[src/rtl/approx_err_monitor.sv]
// approx_err_monitor
//   Measures the accuracy of an approximate adder over a window of
//   N = 2**LOG2_N accepted samples. For each sample, the exact sum in1+in2 is
//   computed. Its absolute distance from approx_out is then accumulated through
//   a two-stage pipeline. At the end of the window the block reports:
//     - the mean absolute error, as a truncating divide by N;
//     - the worst-case absolute error;
//     - the number of samples that had a nonzero error.
//
// Ports
//   clk, rst_n         : rising-edge clock, synchronous active-low reset
//   start              : begin a window (only honoured in IDLE)
//   in_valid, in_ready : sample handshake; a sample is taken when both are 1
//   in1, in2           : operands fed to the approximate adder (WIDTH bits)
//   approx_out         : approximate adder result (WIDTH+1 bits)
//   busy               : window running or draining
//   done               : one-cycle pulse, results valid and updated
//   mae, max_err       : mean / max absolute error of the last window
//   err_count          : samples with nonzero error in the last window
module approx_err_monitor #(
  parameter int WIDTH  = 16,
  parameter int LOG2_N = 8
) (
  input  logic              clk,
  input  logic              rst_n,
  input  logic              start,
  input  logic              in_valid,
  output logic              in_ready,
  input  logic [WIDTH-1:0]  in1,
  input  logic [WIDTH-1:0]  in2,
  input  logic [WIDTH:0]    approx_out,
  output logic              busy,
  output logic              done,
  output logic [WIDTH:0]    mae,
  output logic [WIDTH:0]    max_err,
  output logic [LOG2_N:0]   err_count
);

  localparam int EW = WIDTH + 1;           // error / sum width
  localparam int AW = WIDTH + 1 + LOG2_N;  // N errors of EW bits cannot overflow
  localparam int N  = 1 << LOG2_N;
  localparam logic [LOG2_N:0] LAST = (LOG2_N+1)'(N - 1);

  typedef enum logic [1:0] {IDLE, RUN, DRAIN, DONE} state_t;

  state_t           state;
  logic [LOG2_N:0]  n_acc;      // samples accepted in this window
  logic             drain_cnt;  // DRAIN spans exactly two cycles
  logic             s1_vld;
  logic [EW-1:0]    s1_err;
  logic [AW-1:0]    acc;
  logic [EW-1:0]    max_r;
  logic [LOG2_N:0]  nz_cnt;

  logic             accept;
  logic [EW-1:0]    exact;
  logic [EW-1:0]    abs_err;

  // n_acc never reaches N while in RUN because the Nth accept leaves RUN.
  // The MSB term still keeps in_ready low if that assumption is ever broken.
  assign in_ready = (state == RUN) && !n_acc[LOG2_N];
  assign busy     = (state == RUN) || (state == DRAIN);
  assign accept   = in_valid && in_ready;

  // The exact sum carries into bit WIDTH, so the error never truncates.
  always_comb begin
    exact   = {1'b0, in1} + {1'b0, in2};
    abs_err = (exact >= approx_out) ? (exact - approx_out) : (approx_out - exact);
  end

  // Stage 1: register the per-sample absolute error.
  always_ff @(posedge clk) begin
    if (!rst_n) begin
      s1_vld <= 1'b0;
      s1_err <= '0;
    end else begin
      s1_vld <= accept;
      if (accept) s1_err <= abs_err;
    end
  end

  // Control FSM plus stage 2 (accumulate / max / nonzero count).
  always_ff @(posedge clk) begin
    if (!rst_n) begin
      state     <= IDLE;
      n_acc     <= '0;
      drain_cnt <= 1'b0;
      acc       <= '0;
      max_r     <= '0;
      nz_cnt    <= '0;
      done      <= 1'b0;
      mae       <= '0;
      max_err   <= '0;
      err_count <= '0;
    end else begin
      done <= 1'b0;

      if (s1_vld) begin
        acc <= acc + AW'(s1_err);
        if (s1_err > max_r) max_r <= s1_err;
        if (|s1_err) nz_cnt <= nz_cnt + 1'b1;
      end

      case (state)
        IDLE: begin
          // The pipeline is empty in IDLE, so clearing here cannot race stage 2.
          if (start) begin
            state  <= RUN;
            n_acc  <= '0;
            acc    <= '0;
            max_r  <= '0;
            nz_cnt <= '0;
          end
        end
        RUN: begin
          if (accept) begin
            n_acc <= n_acc + 1'b1;
            if (n_acc == LAST) begin
              state     <= DRAIN;
              drain_cnt <= 1'b0;
            end
          end
        end
        DRAIN: begin
          // Cycle 1: the last sample moves from stage 1 into acc.
          // Cycle 2: acc is final, so publish the results.
          if (drain_cnt) begin
            state     <= DONE;
            done      <= 1'b1;
            mae       <= acc[LOG2_N +: EW];
            max_err   <= max_r;
            err_count <= nz_cnt;
          end else begin
            drain_cnt <= 1'b1;
          end
        end
        DONE: state <= IDLE;
        default: state <= IDLE;
      endcase
    end
  end

endmodule

[config.mk]
export PLATFORM = asap7
export DESIGN_NAME = approx_err_monitor
export DESIGN_NICKNAME = d
export VERILOG_FILES = /design/src/rtl/approx_err_monitor.sv
export SDC_FILE = /design/constraint.sdc
export NUM_CORES = 1
export LEC_CHECK = 0
export BUFFER_PORTS_ARGS = -buffer_cell BUFx4_ASAP7_75t_R
export CAP_MARGIN = 10
export CORE_MARGIN = 1
export CORE_UTILIZATION = 40
export CORNER = BC
export CTS_BUF_LIST = BUFx2_ASAP7_75t_R
export DETAILED_ROUTE_END_ITERATION = 10
export GPL_TIMING_DRIVEN = 0
export HOLD_SLACK_MARGIN = 2.0
export PLACE_DENSITY_LB_ADDON = 0.08
export SLEW_MARGIN = 10
export SYNTH_ARGS = -nofsm -noshare
export SYNTH_HDL_FRONTEND = slang
export SYNTH_SLANG_ARGS = --single-unit
[constraint.sdc]
# times in ps, capacitances in fF
create_clock -name clk -period 396 [get_ports clk]
set_input_delay 19.8 -clock clk [delete_from_list [all_inputs] [get_ports clk]]
set_output_delay 19.8 -clock clk [all_outputs]
set_load 5 [all_outputs]
==> impl_metrics.yaml, run 1 <==
sta:
  max_freq_ghz: 2.65
  final.setup.worst_slack_ps: 19.2
  clock_skew_ps: 5.64
  whs_ps: 11.0
  slew_violations: 0
  fin_crit_sh: 0.952
  worst_pin_slew_ps: 80.2
  setup_viol_count_final: 0
  timing_hold_violations_final: 0
  grt_setup_unrepaired: "no"
  min_period_ps: 377
  worst_slew_margin_rel: 0.750
drt:
  dr.first_iter.drc_count: 204
  final_antenna_net_count: 0
  drc: 0
  avgViaCountPerCell: 7.33
  avgRoutedWirePerCell_um: 2.13
  num_vias: 10294
  dr.pass1.iters: 4
  route.final.wire_length_mm: 3.00
clocking:
  cts_tree: "built"
  cts.repair_timing.setup_buffer_count: 0
  cts-buffers-inserted: 17
  skew_pair_late_insertion_delay_ps: 60
  clk_root_buffer_cell: "BUFx2"
  clock_slew_at_reported_path_ffs_ps: 28
  tritoncts_num_sinks: 125
  cts_max_path_buffers: 2
  cts.htree.levels: 4
floorplan:
  num_io_pins: 99
  core_region_area_um2: 349
  initial_core_utilization: 0.404
  die_x_um: 20.8
  die_outline_height_um: 20.8
  placementRows: 69
  die_area_um2: 432
placement:
  gp_routability_congestion: 0.582
  dp_hpwl_mm: 2.44
  buffer_ports.inserted: 93
  dpl.cell_count: 1369
  dp_slack_ps: -25.4
  post_dp_cell_area_um2: 155
final_layout:
  fin_area_um2: 157
  post_layout_nonfiller_instances: 1405
  post_route_cells_drive_above_1_share: 0.473
  layout-area-overhead-vs-synth_pct: 11.4
  layout.nets: 1309
  diodes: 0
  finish.utilization: 0.451
power_and_ir_drop:
  static-leakage-power_nw: 112
  power.density_cell_area_nw_per_um2: 8500
  clockPowerShare: 0.202
  power.net_switching_mw: 0.492
  seqPwrFrac: 0.373
  switching_fraction: 0.368
  p_int_mw: 0.845
  irDropWorstVdd_v: 0.00200
  combinationalPowerShare: 0.425
setup_path:
  crit_path_end_kind: "flop"
  timing.critical_path.fanout_max: 10
  worstPathArrival_ps: 426
  setup.worst_path.start_class: "flop"
  critical_path_required_ps: 445
  worst-setup-path-type: "reg -> reg"
global_route:
  maximum_number_of_pins_on_one_net_before_global_route_repair: 17
  grt_remaining_overflow: 0
  grtUsageTotal: 0.0844
  first_global_vias: 9474
  grt_pass1_wl_mm: 4.71
yosys:
  synth_nets: 1193
  syn-instance-count: 1138
  yosys_warnings: 1
  ys_ff_latch: 125
  synth_seq_area_share: 0.258
  post_synth.cell_area_avg_um2: 0.124
  post_synth_instance_area_um2: 141
  netlist-cell-type-count: 48
status:
  run_status: "complete, no violations"
job:
  cap_viol_max_count: 0
hold_path:
  hold_path.class: "in -> reg"
==> power by group through the flow <==
stage	Clock, mW	Sequential [mW]	Combinational, mW
CTS	0.276	0.499	0.571
finish	0.270	0.499	0.568
global route	0.291	0.500	0.594
floorplan	0	0.516	0.490
global placement	0	0.518	0.568
detailed placement	0	0.518	0.569
==> cell type report <==
class / instances / area [um^2]
timing repair buffer: 97 / 9.78
clock inverter: 13 / 0.962
sequential: 125 / 36.5
multi-input combinational: 840 / 94.9
buffer: 65 / 5.07
inverter: 108 / 4.72
fill: 1842 / 192
clock buffer: 19 / 1.39
tap: 138 / 4.02
==> worst max-delay path, cell delays in order, from the launching register on <==
cell and delay (ps):
DFFHQNx1 65, INVx1 17, AND2x2 20, MAJx2 19, OA22x2 18, OA211x2 22, OA222x2 21, OA22x2 19
MAJx2 19, OA21x2 16, OR3x1 19, BUFx2 22, NAND2x1 27, BUFx2 31, OA211x2 23
==> stage by stage <==
step | TNS [ps] | power (mW)
2_1_floorplan | 0 | 1.01
3_3_place_gp | -264 | 1.09
3_5_place_dp | -278 | 1.09
4_1_cts | 0 | 1.35
5_1_grt | 0 | 1.38
6_report | 0 | 1.34
==> cell usage after synthesis (all sizes together) <==
master	count	share of area
AND2	82	0.051
AND3	50	0.032
AND4	25	0.018
AND5	3	0.0037
AO21	62	0.039
AO211	9	0.015
AO22	7	0.0065
AO221	9	0.0093
AO31	3	0.0050
AO32	3	0.0025
AO33	1	0.0010
AOI21	24	0.020
AOI211	11	0.014
AOI22	3	0.0031
AOI221	3	0.0043
BUF	65	0.036
DFFHQN	125	0.26
FA	2	0.0029
INV	108	0.033
MAJ	34	0.032
NAND2	100	0.062
NAND3	7	0.0080
NOR2	26	0.017
NOR3	4	0.0045
OA21	32	0.023
OA211	85	0.070
OA22	14	0.014
OA221	2	0.0033
OA222	5	0.0062
OA31	6	0.0093
OAI21	32	0.026
OAI22	1	0.0010
OR2	45	0.028
OR3	36	0.022
OR4	22	0.016
OR5	7	0.0058
XNOR2	50	0.057
XOR2	35	0.040
==> state kept, by name (all words and copies together), names as in the netlist <==
| signal | cells |
|---|---|
| drain_cnt | 1 |
| mae | 17 |
| max_r | 17 |
| state | 2 |
| acc | 25 |
| nz_cnt | 9 |
| done | 1 |
| max_err | 17 |
| err_count | 9 |
| s1_err | 17 |
| n_acc | 9 |
| s1_vld | 1 |
==> logic make-up after synthesis <==
| kind of cell | synth area share |
|---|---|
| buf+inv | 0.0694 |
| simple gates | 0.268 |
| compound gates | 0.273 |
| flops | 0.258 |
| xor+xnor | 0.0970 |
| fa+ha+maj | 0.0345 |
==> layer usage <==
layer  global-route usage  routed length, um  vias up
M4                 0.0199                165       72
M7                      0                  1        -
M1                      -                  -     4232
M3                  0.182               1520      374
M5                 0.0187                 71        2
M2                  0.187               1240     5612
M6                      0                  0        2
==> cells in the final DEF (no fill, tap or decap), drive strengths merged, types with 9 or more instances in the layout <==
| cell | n |
|---|---|
| AOI21 | 24 |
| AO211 | 9 |
| OR3 | 36 |
| XOR2 | 35 |
| OR4 | 22 |
| AO221 | 9 |
| DFFHQN | 125 |
| BUF | 181 |
| NAND2 | 100 |
| AND2 | 82 |
| NOR2 | 26 |
| OA21 | 32 |
| OR2 | 45 |
| INV | 121 |
| AO21 | 62 |
| AOI211 | 11 |
| OA22 | 14 |
| OA211 | 85 |
| AND3 | 50 |
| XNOR2 | 50 |
| OAI21 | 32 |
| AND4 | 25 |
| MAJ | 34 |
==> worst paths after layout <==
| path | start | to | slack, ps | cells after the start |
|---|---|---|---|---|
| setup / recovery | s1_err[1] | max_r[15] | 19 | 14 |
| hold / removal | start | state[0] | 11 | 4 |
| setup reg to reg | s1_err[1] | max_r[15] | 19 | 14 |
| hold reg to reg | n_acc[4] | n_acc[4] | 46 | 2 |
==> repair_timing <==
action,in CTS,in global routing
resized for setup,0,0
hold endpoints to repair,3,1
hold buffers,3,1
Power figures use the tool's default switching activity.
==> run 2, diff against run 1 <==
Clock period 396 ps to 380 ps, I/O delays scaled along.
==> impl_metrics.yaml, run 2 (synthesis results as in run 1) <==
status:
  run_status: "complete, no violations"
drt:
  avgRoutedWirePerCell_um: 2.14
  top_layer_used: "M5"
  m3RoutedLength_mm: 1.53
  num_vias: 10316
  drc: 0
  avgViaCountPerCell: 7.34
  final_antenna_net_count: 0
  route.final.wire_length_mm: 3.01
  dr.first_iter.drc_count: 179
  dr.pass1.iters: 4
  m2Wirelength_mm: 1.24
  route.m4.wl_um: 166
power_and_ir_drop:
  power.density_cell_area_nw_per_um2: 8850
  clockPowerShare: 0.202
  switching_fraction: 0.368
  total_power_mw: 1.39
  irDropWorstVdd_v: 0.00209
  power.net_switching_mw: 0.513
  p_int_mw: 0.881
  seqPwrFrac: 0.373
  combinationalPowerShare: 0.425
  static-leakage-power_nw: 112
placement:
  dp_hpwl_mm: 2.44
  buffer_ports.inserted: 93
  dpl.cell_count: 1369
  gp_routability_congestion: 0.582
  post_dp_cell_area_um2: 155
sta:
  fin_crit_sh: 0.963
  worst_slew_margin_rel: 0.752
  clock_skew_ps: 5.60
  timing_hold_violations_final: 0
  grt_setup_unrepaired: "no"
  min_period_ps: 366
  max_freq_ghz: 2.73
  setup_viol_count_final: 0
  slew_violations: 0
  worst_pin_slew_ps: 79.4
final_layout:
  layout-area-overhead-vs-synth_pct: 11.5
  fin_area_um2: 157
  post_route_cells_drive_above_1_share: 0.474
  multi_input_area_um2: 94.9
  post_layout_nonfiller_instances: 1406
  final_cell_mix: "DFFHQNx1, INVx1, NAND2x1"
  largest-register: "acc"
  diodes: 0
  sequential_cell_area_um2: 36.5
  final_common_cell: "DFFHQNx1"
  finish.utilization: 0.451
  layout.nets: 1310
  fillCellCount: 1846
  largest_reg_flops: 25
floorplan:
  placementRows: 69
  die_x_um: 20.8
  die_outline_height_um: 20.8
  core_region_area_um2: 349
  die_area_um2: 432
  initial_core_utilization: 0.404
  num_io_pins: 99
setup_path:
  critical-path-slowest-cell: "DFFHQNx1"
  reg2reg_slack_ps: 14
  worstSetupStartpoint: "s1_err[2]"
  crit_path_max_incr_delay_ps: 38
  worstPathArrival_ps: 415
  timing.critical_path.fanout_max: 10
  critical_path.cell_chain: "BUFx2 > XOR2x2 > AO221x1 > AOI21x1 > OA22x2 > OA211x2 > OA222x2 > OA22x2 > MAJx2 > OA21x2 > OR3x1 > BUFx2 > NAND2x1 > BUFx3 > OA211x2"
  r2r_start: "s1_err[2]"
  critical_path_required_ps: 429
  crit_path_end_kind: "flop"
  setup.worst_path.start_class: "flop"
  worst-setup-path-type: "reg -> reg"
clocking:
  cts_max_path_buffers: 2
  cts.repair_timing.setup_buffer_count: 0
  tritoncts_num_sinks: 125
  clk_root_buffer_cell: "BUFx2"
  cts-buffers-inserted: 17
  clock_slew_at_reported_path_ffs_ps: 27
  cts_tree: "built"
  cts.htree.levels: 4
  skew_pair_late_insertion_delay_ps: 60
hold_path:
  hold_path.class: "in -> reg"
  timing.hold.worst.start: "start"
global_route:
  maximum_number_of_pins_on_one_net_before_global_route_repair: 17
  grtUsageTotal: 0.0844
  grt_pass1_wl_mm: 4.71
  first_global_vias: 9486
  grt_remaining_overflow: 0
job:
  cap_viol_max_count: 0
run 2: changes by cell type in the layout (fill, tap and decap cells not counted):
cell / delta
DFFHQNx1: -1
BUFx3: +1
DFFHQNx2: +1
run 2: what timing repair did:
action,4_1_cts,5_1_grt
setup endpoints to repair,0,10
resized for setup,0,2
endpoints found under the hold margin,5,0
hold buffers,5,0
run 2: final cells by class:
class | count | share of cell area
multi-input combinational | 840 | 0.603
inverter | 108 | 0.0300
clock inverter | 13 | 0.00611
sequential | 125 | 0.232
clock buffer | 19 | 0.00880
timing repair buffer | 98 | 0.0626
tap | 138 | 0.0256
buffer | 65 | 0.0323
run 2: worst paths after layout:
kind	endpoint	depth (start not counted)
hold reg to reg	n_acc[4]	2
setup / recovery	max_r[15]	15
setup reg to reg	max_r[15]	15
hold / removal	state[0]	4
run 2: critical path: cells and delay by family (launching register included):
family,cells,cell delay [ps]
xor+xnor,1,28
fa+ha+maj,1,19
compound gates,8,147
flops,1,38
buf+inv,3,72
simple gates,2,46
run 2: per-layer routing:
metal	up-vias	global-route usage
M1	4235	-
M2	5639	0.187
M3	375	0.182
M4	67	0.0199
M5	0	0.0187
M6	0	0
M7	-	0
run 2: per-stage QoR:
stage | TNS [ps] | hold slack (ps) | setup WS, ps
after detailed placement | -521 | 45.4 | -40.6
after floorplan | 0 | 44.0 | 10.4
after global routing | 0 | 4.34 | 4.60
final | 0 | 10.2 | 14.0
after global placement | -507 | 44.9 | -39.5
after CTS | 0 | 5.56 | 4.58
run 2: power by group through the flow:
stage,logic [mW],clock network [mW],registers (mW)
final,0.593,0.281,0.520
after global placement,0.592,0,0.540
after CTS,0.595,0.288,0.520
after floorplan,0.511,0,0.538
after global routing,0.619,0.303,0.521
after detailed placement,0.593,0,0.540
==> run 3, diff against run 2 <==
Settings changed: SETUP_SLACK_MARGIN set to 30.0.
==> impl_metrics.yaml, run 3 (synthesis results as in run 1) <==
power_and_ir_drop:
  combinationalPowerShare: 0.428
  static-leakage-power_nw: 114
  power.density_cell_area_nw_per_um2: 8850
  clockPowerShare: 0.201
  total_power_mw: 1.40
  power.net_switching_mw: 0.514
  p_int_mw: 0.888
  seqPwrFrac: 0.371
  irDropWorstVdd_v: 0.00235
  switching_fraction: 0.367
setup_path:
  setup.worst_path.start_class: "input port"
  timing.critical_path.fanout_max: 10
  crit_path_end_kind: "flop"
  worst-setup-path-type: "in -> reg"
  worstPathArrival_ps: 393
  critical_path_required_ps: 428
  r2r_start: "s1_err[1]"
  r2r_cells: 15
  worstSetupStartpoint: "in2[0]"
floorplan:
  die_outline_height_um: 20.8
  die_x_um: 20.8
  core_region_area_um2: 349
  die_area_um2: 432
  num_io_pins: 99
  initial_core_utilization: 0.404
  placementRows: 69
sta:
  min_period_ps: 344
  setup_viol_count_final: 0
  worst_pin_slew_ps: 89.7
  slew_violations: 0
  clock_skew_ps: 5.66
  max_freq_ghz: 2.90
  fin_crit_sh: 0.906
  timing_hold_violations_final: 0
  worst_slew_margin_rel: 0.720
  grt_setup_unrepaired: "yes"
  whs_ps: 10.9
final_layout:
  final_common_cell: "DFFHQNx1"
  largest-register: "acc"
  post_route_cells_drive_above_1_share: 0.481
  final_cell_mix: "DFFHQNx1, INVx1, NAND2x1"
  fillCellCount: 1873
  layout-area-overhead-vs-synth_pct: 12.2
  diodes: 0
  layout.nets: 1316
  largest_reg_flops: 25
global_route:
  grtUsageTotal: 0.0849
  grt.busiest_layer: "M2"
  grt_pass1_wl_mm: 4.74
  gr-usage-m3: 0.181
  first_global_vias: 9489
  m2_usage: 0.186
  maximum_number_of_pins_on_one_net_before_global_route_repair: 17
  globalRoutem4Util: 0.0232
  grt_remaining_overflow: 0
placement:
  gp_routability_congestion: 0.577
  dp_hpwl_mm: 2.46
  buffer_ports.inserted: 93
drt:
  dr.pass1.iters: 5
  avgRoutedWirePerCell_um: 2.15
  route.final.wire_length_mm: 3.04
  avgViaCountPerCell: 7.41
  drc: 0
  num_vias: 10456
  final_antenna_net_count: 0
  dr.first_iter.drc_count: 223
clocking:
  cts-buffers-inserted: 17
  cts_max_path_buffers: 2
  cts_tree: "built"
  cts.htree.levels: 4
  clk_root_buffer_cell: "BUFx2"
  skew_pair_late_insertion_delay_ps: 60
  tritoncts_num_sinks: 125
  clock_slew_at_reported_path_ffs_ps: 24
hold_path:
  hold_path.class: "in -> reg"
  timing.hold.worst.start: "approx_out[3]"
  hold_depth: 5
job:
  cap_viol_max_count: 0
status:
  run_status: "complete, no violations"
## run 3: cell types whose count changed in the layout (fill, tap and decap cells not counted), sizes merged
cell | before | now
INV | 121 | 120
BUF | 182 | 189
## run 3: worst max-delay path: stages
cell	delay [ps]
BUFx4	18
NAND2x2	8
FAx1	21
MAJx2	23
MAJx2	23
AOI211x1	28
OAI21x1	22
XNOR2x2	28
XNOR2x2	35
OR4x1	32
NOR3x1	18
AO211x2	29
BUFx6f	21
AND3x4	23
OA21x2	17
OA31x2	18
## run 3: final cells by class
type	count	area, um^2	share of cell area
plain buffers	65	5.23	0.0331
clock buffers	20	1.46	0.00921
multi-input cells	840	95.1	0.601
repair buffers	104	10.4	0.0657
inverters	108	4.75	0.0300
flip-flops and latches	125	36.5	0.230
clock inverters	12	0.889	0.00562
well taps	138	4.02	0.0254
## run 3: repair_timing
action | CTS | global route
endpoints found under the hold margin | 3 | 1
resized for setup | 5 | 4
setup buffers | 3 | 4
hold buffers | 3 | 1
pin swaps | 0 | 3
endpoints found under the setup margin | 14 | 18
## run 3: worst paths after layout
| path | to | slack [ps] |
|---|---|---|
| worst max-delay path | s1_err[15] | 36 |
| worst min-delay path | s1_err[4] | 11 |
| worst max register to register | max_r[8] | 38 |
| worst min register to register | n_acc[4] | 47 |
## run 3: per-stage QoR
stage / instance area (um^2) / instances / setup slack (ps) / TNS [ps] / utilization
2_1_floorplan: 141 / 1138 / 25.8 / 0 / -
3_3_place_gp: 155 / 1369 / -29.2 / -320 / 0.444
3_5_place_dp: 155 / 1369 / -27.5 / -287 / 0.444
4_1_cts: 158 / 1407 / 31.5 / 0 / 0.452
5_1_grt: 158 / 1412 / 29.4 / 0 / 0.454
6_report: 158 / 1412 / 35.6 / 0 / 0.454
## run 3: power by group through the flow
stage | clock network [mW] | logic (mW) | registers, mW
after floorplan | 0 | 0.513 | 0.538
after global placement | 0 | 0.595 | 0.540
after detailed placement | 0 | 0.596 | 0.540
after CTS | 0.288 | 0.601 | 0.520
after global routing | 0.303 | 0.626 | 0.521
final | 0.282 | 0.600 | 0.519
## run 3: metal layers
metal	wire, um	up-vias	part of all wire
M6	3	2	0.00099
M2	1250	5774	0.41
M3	1550	353	0.51
M4	158	78	0.052
M5	69	3	0.023
M7	4	-	0.0013
M1	-	4246	-
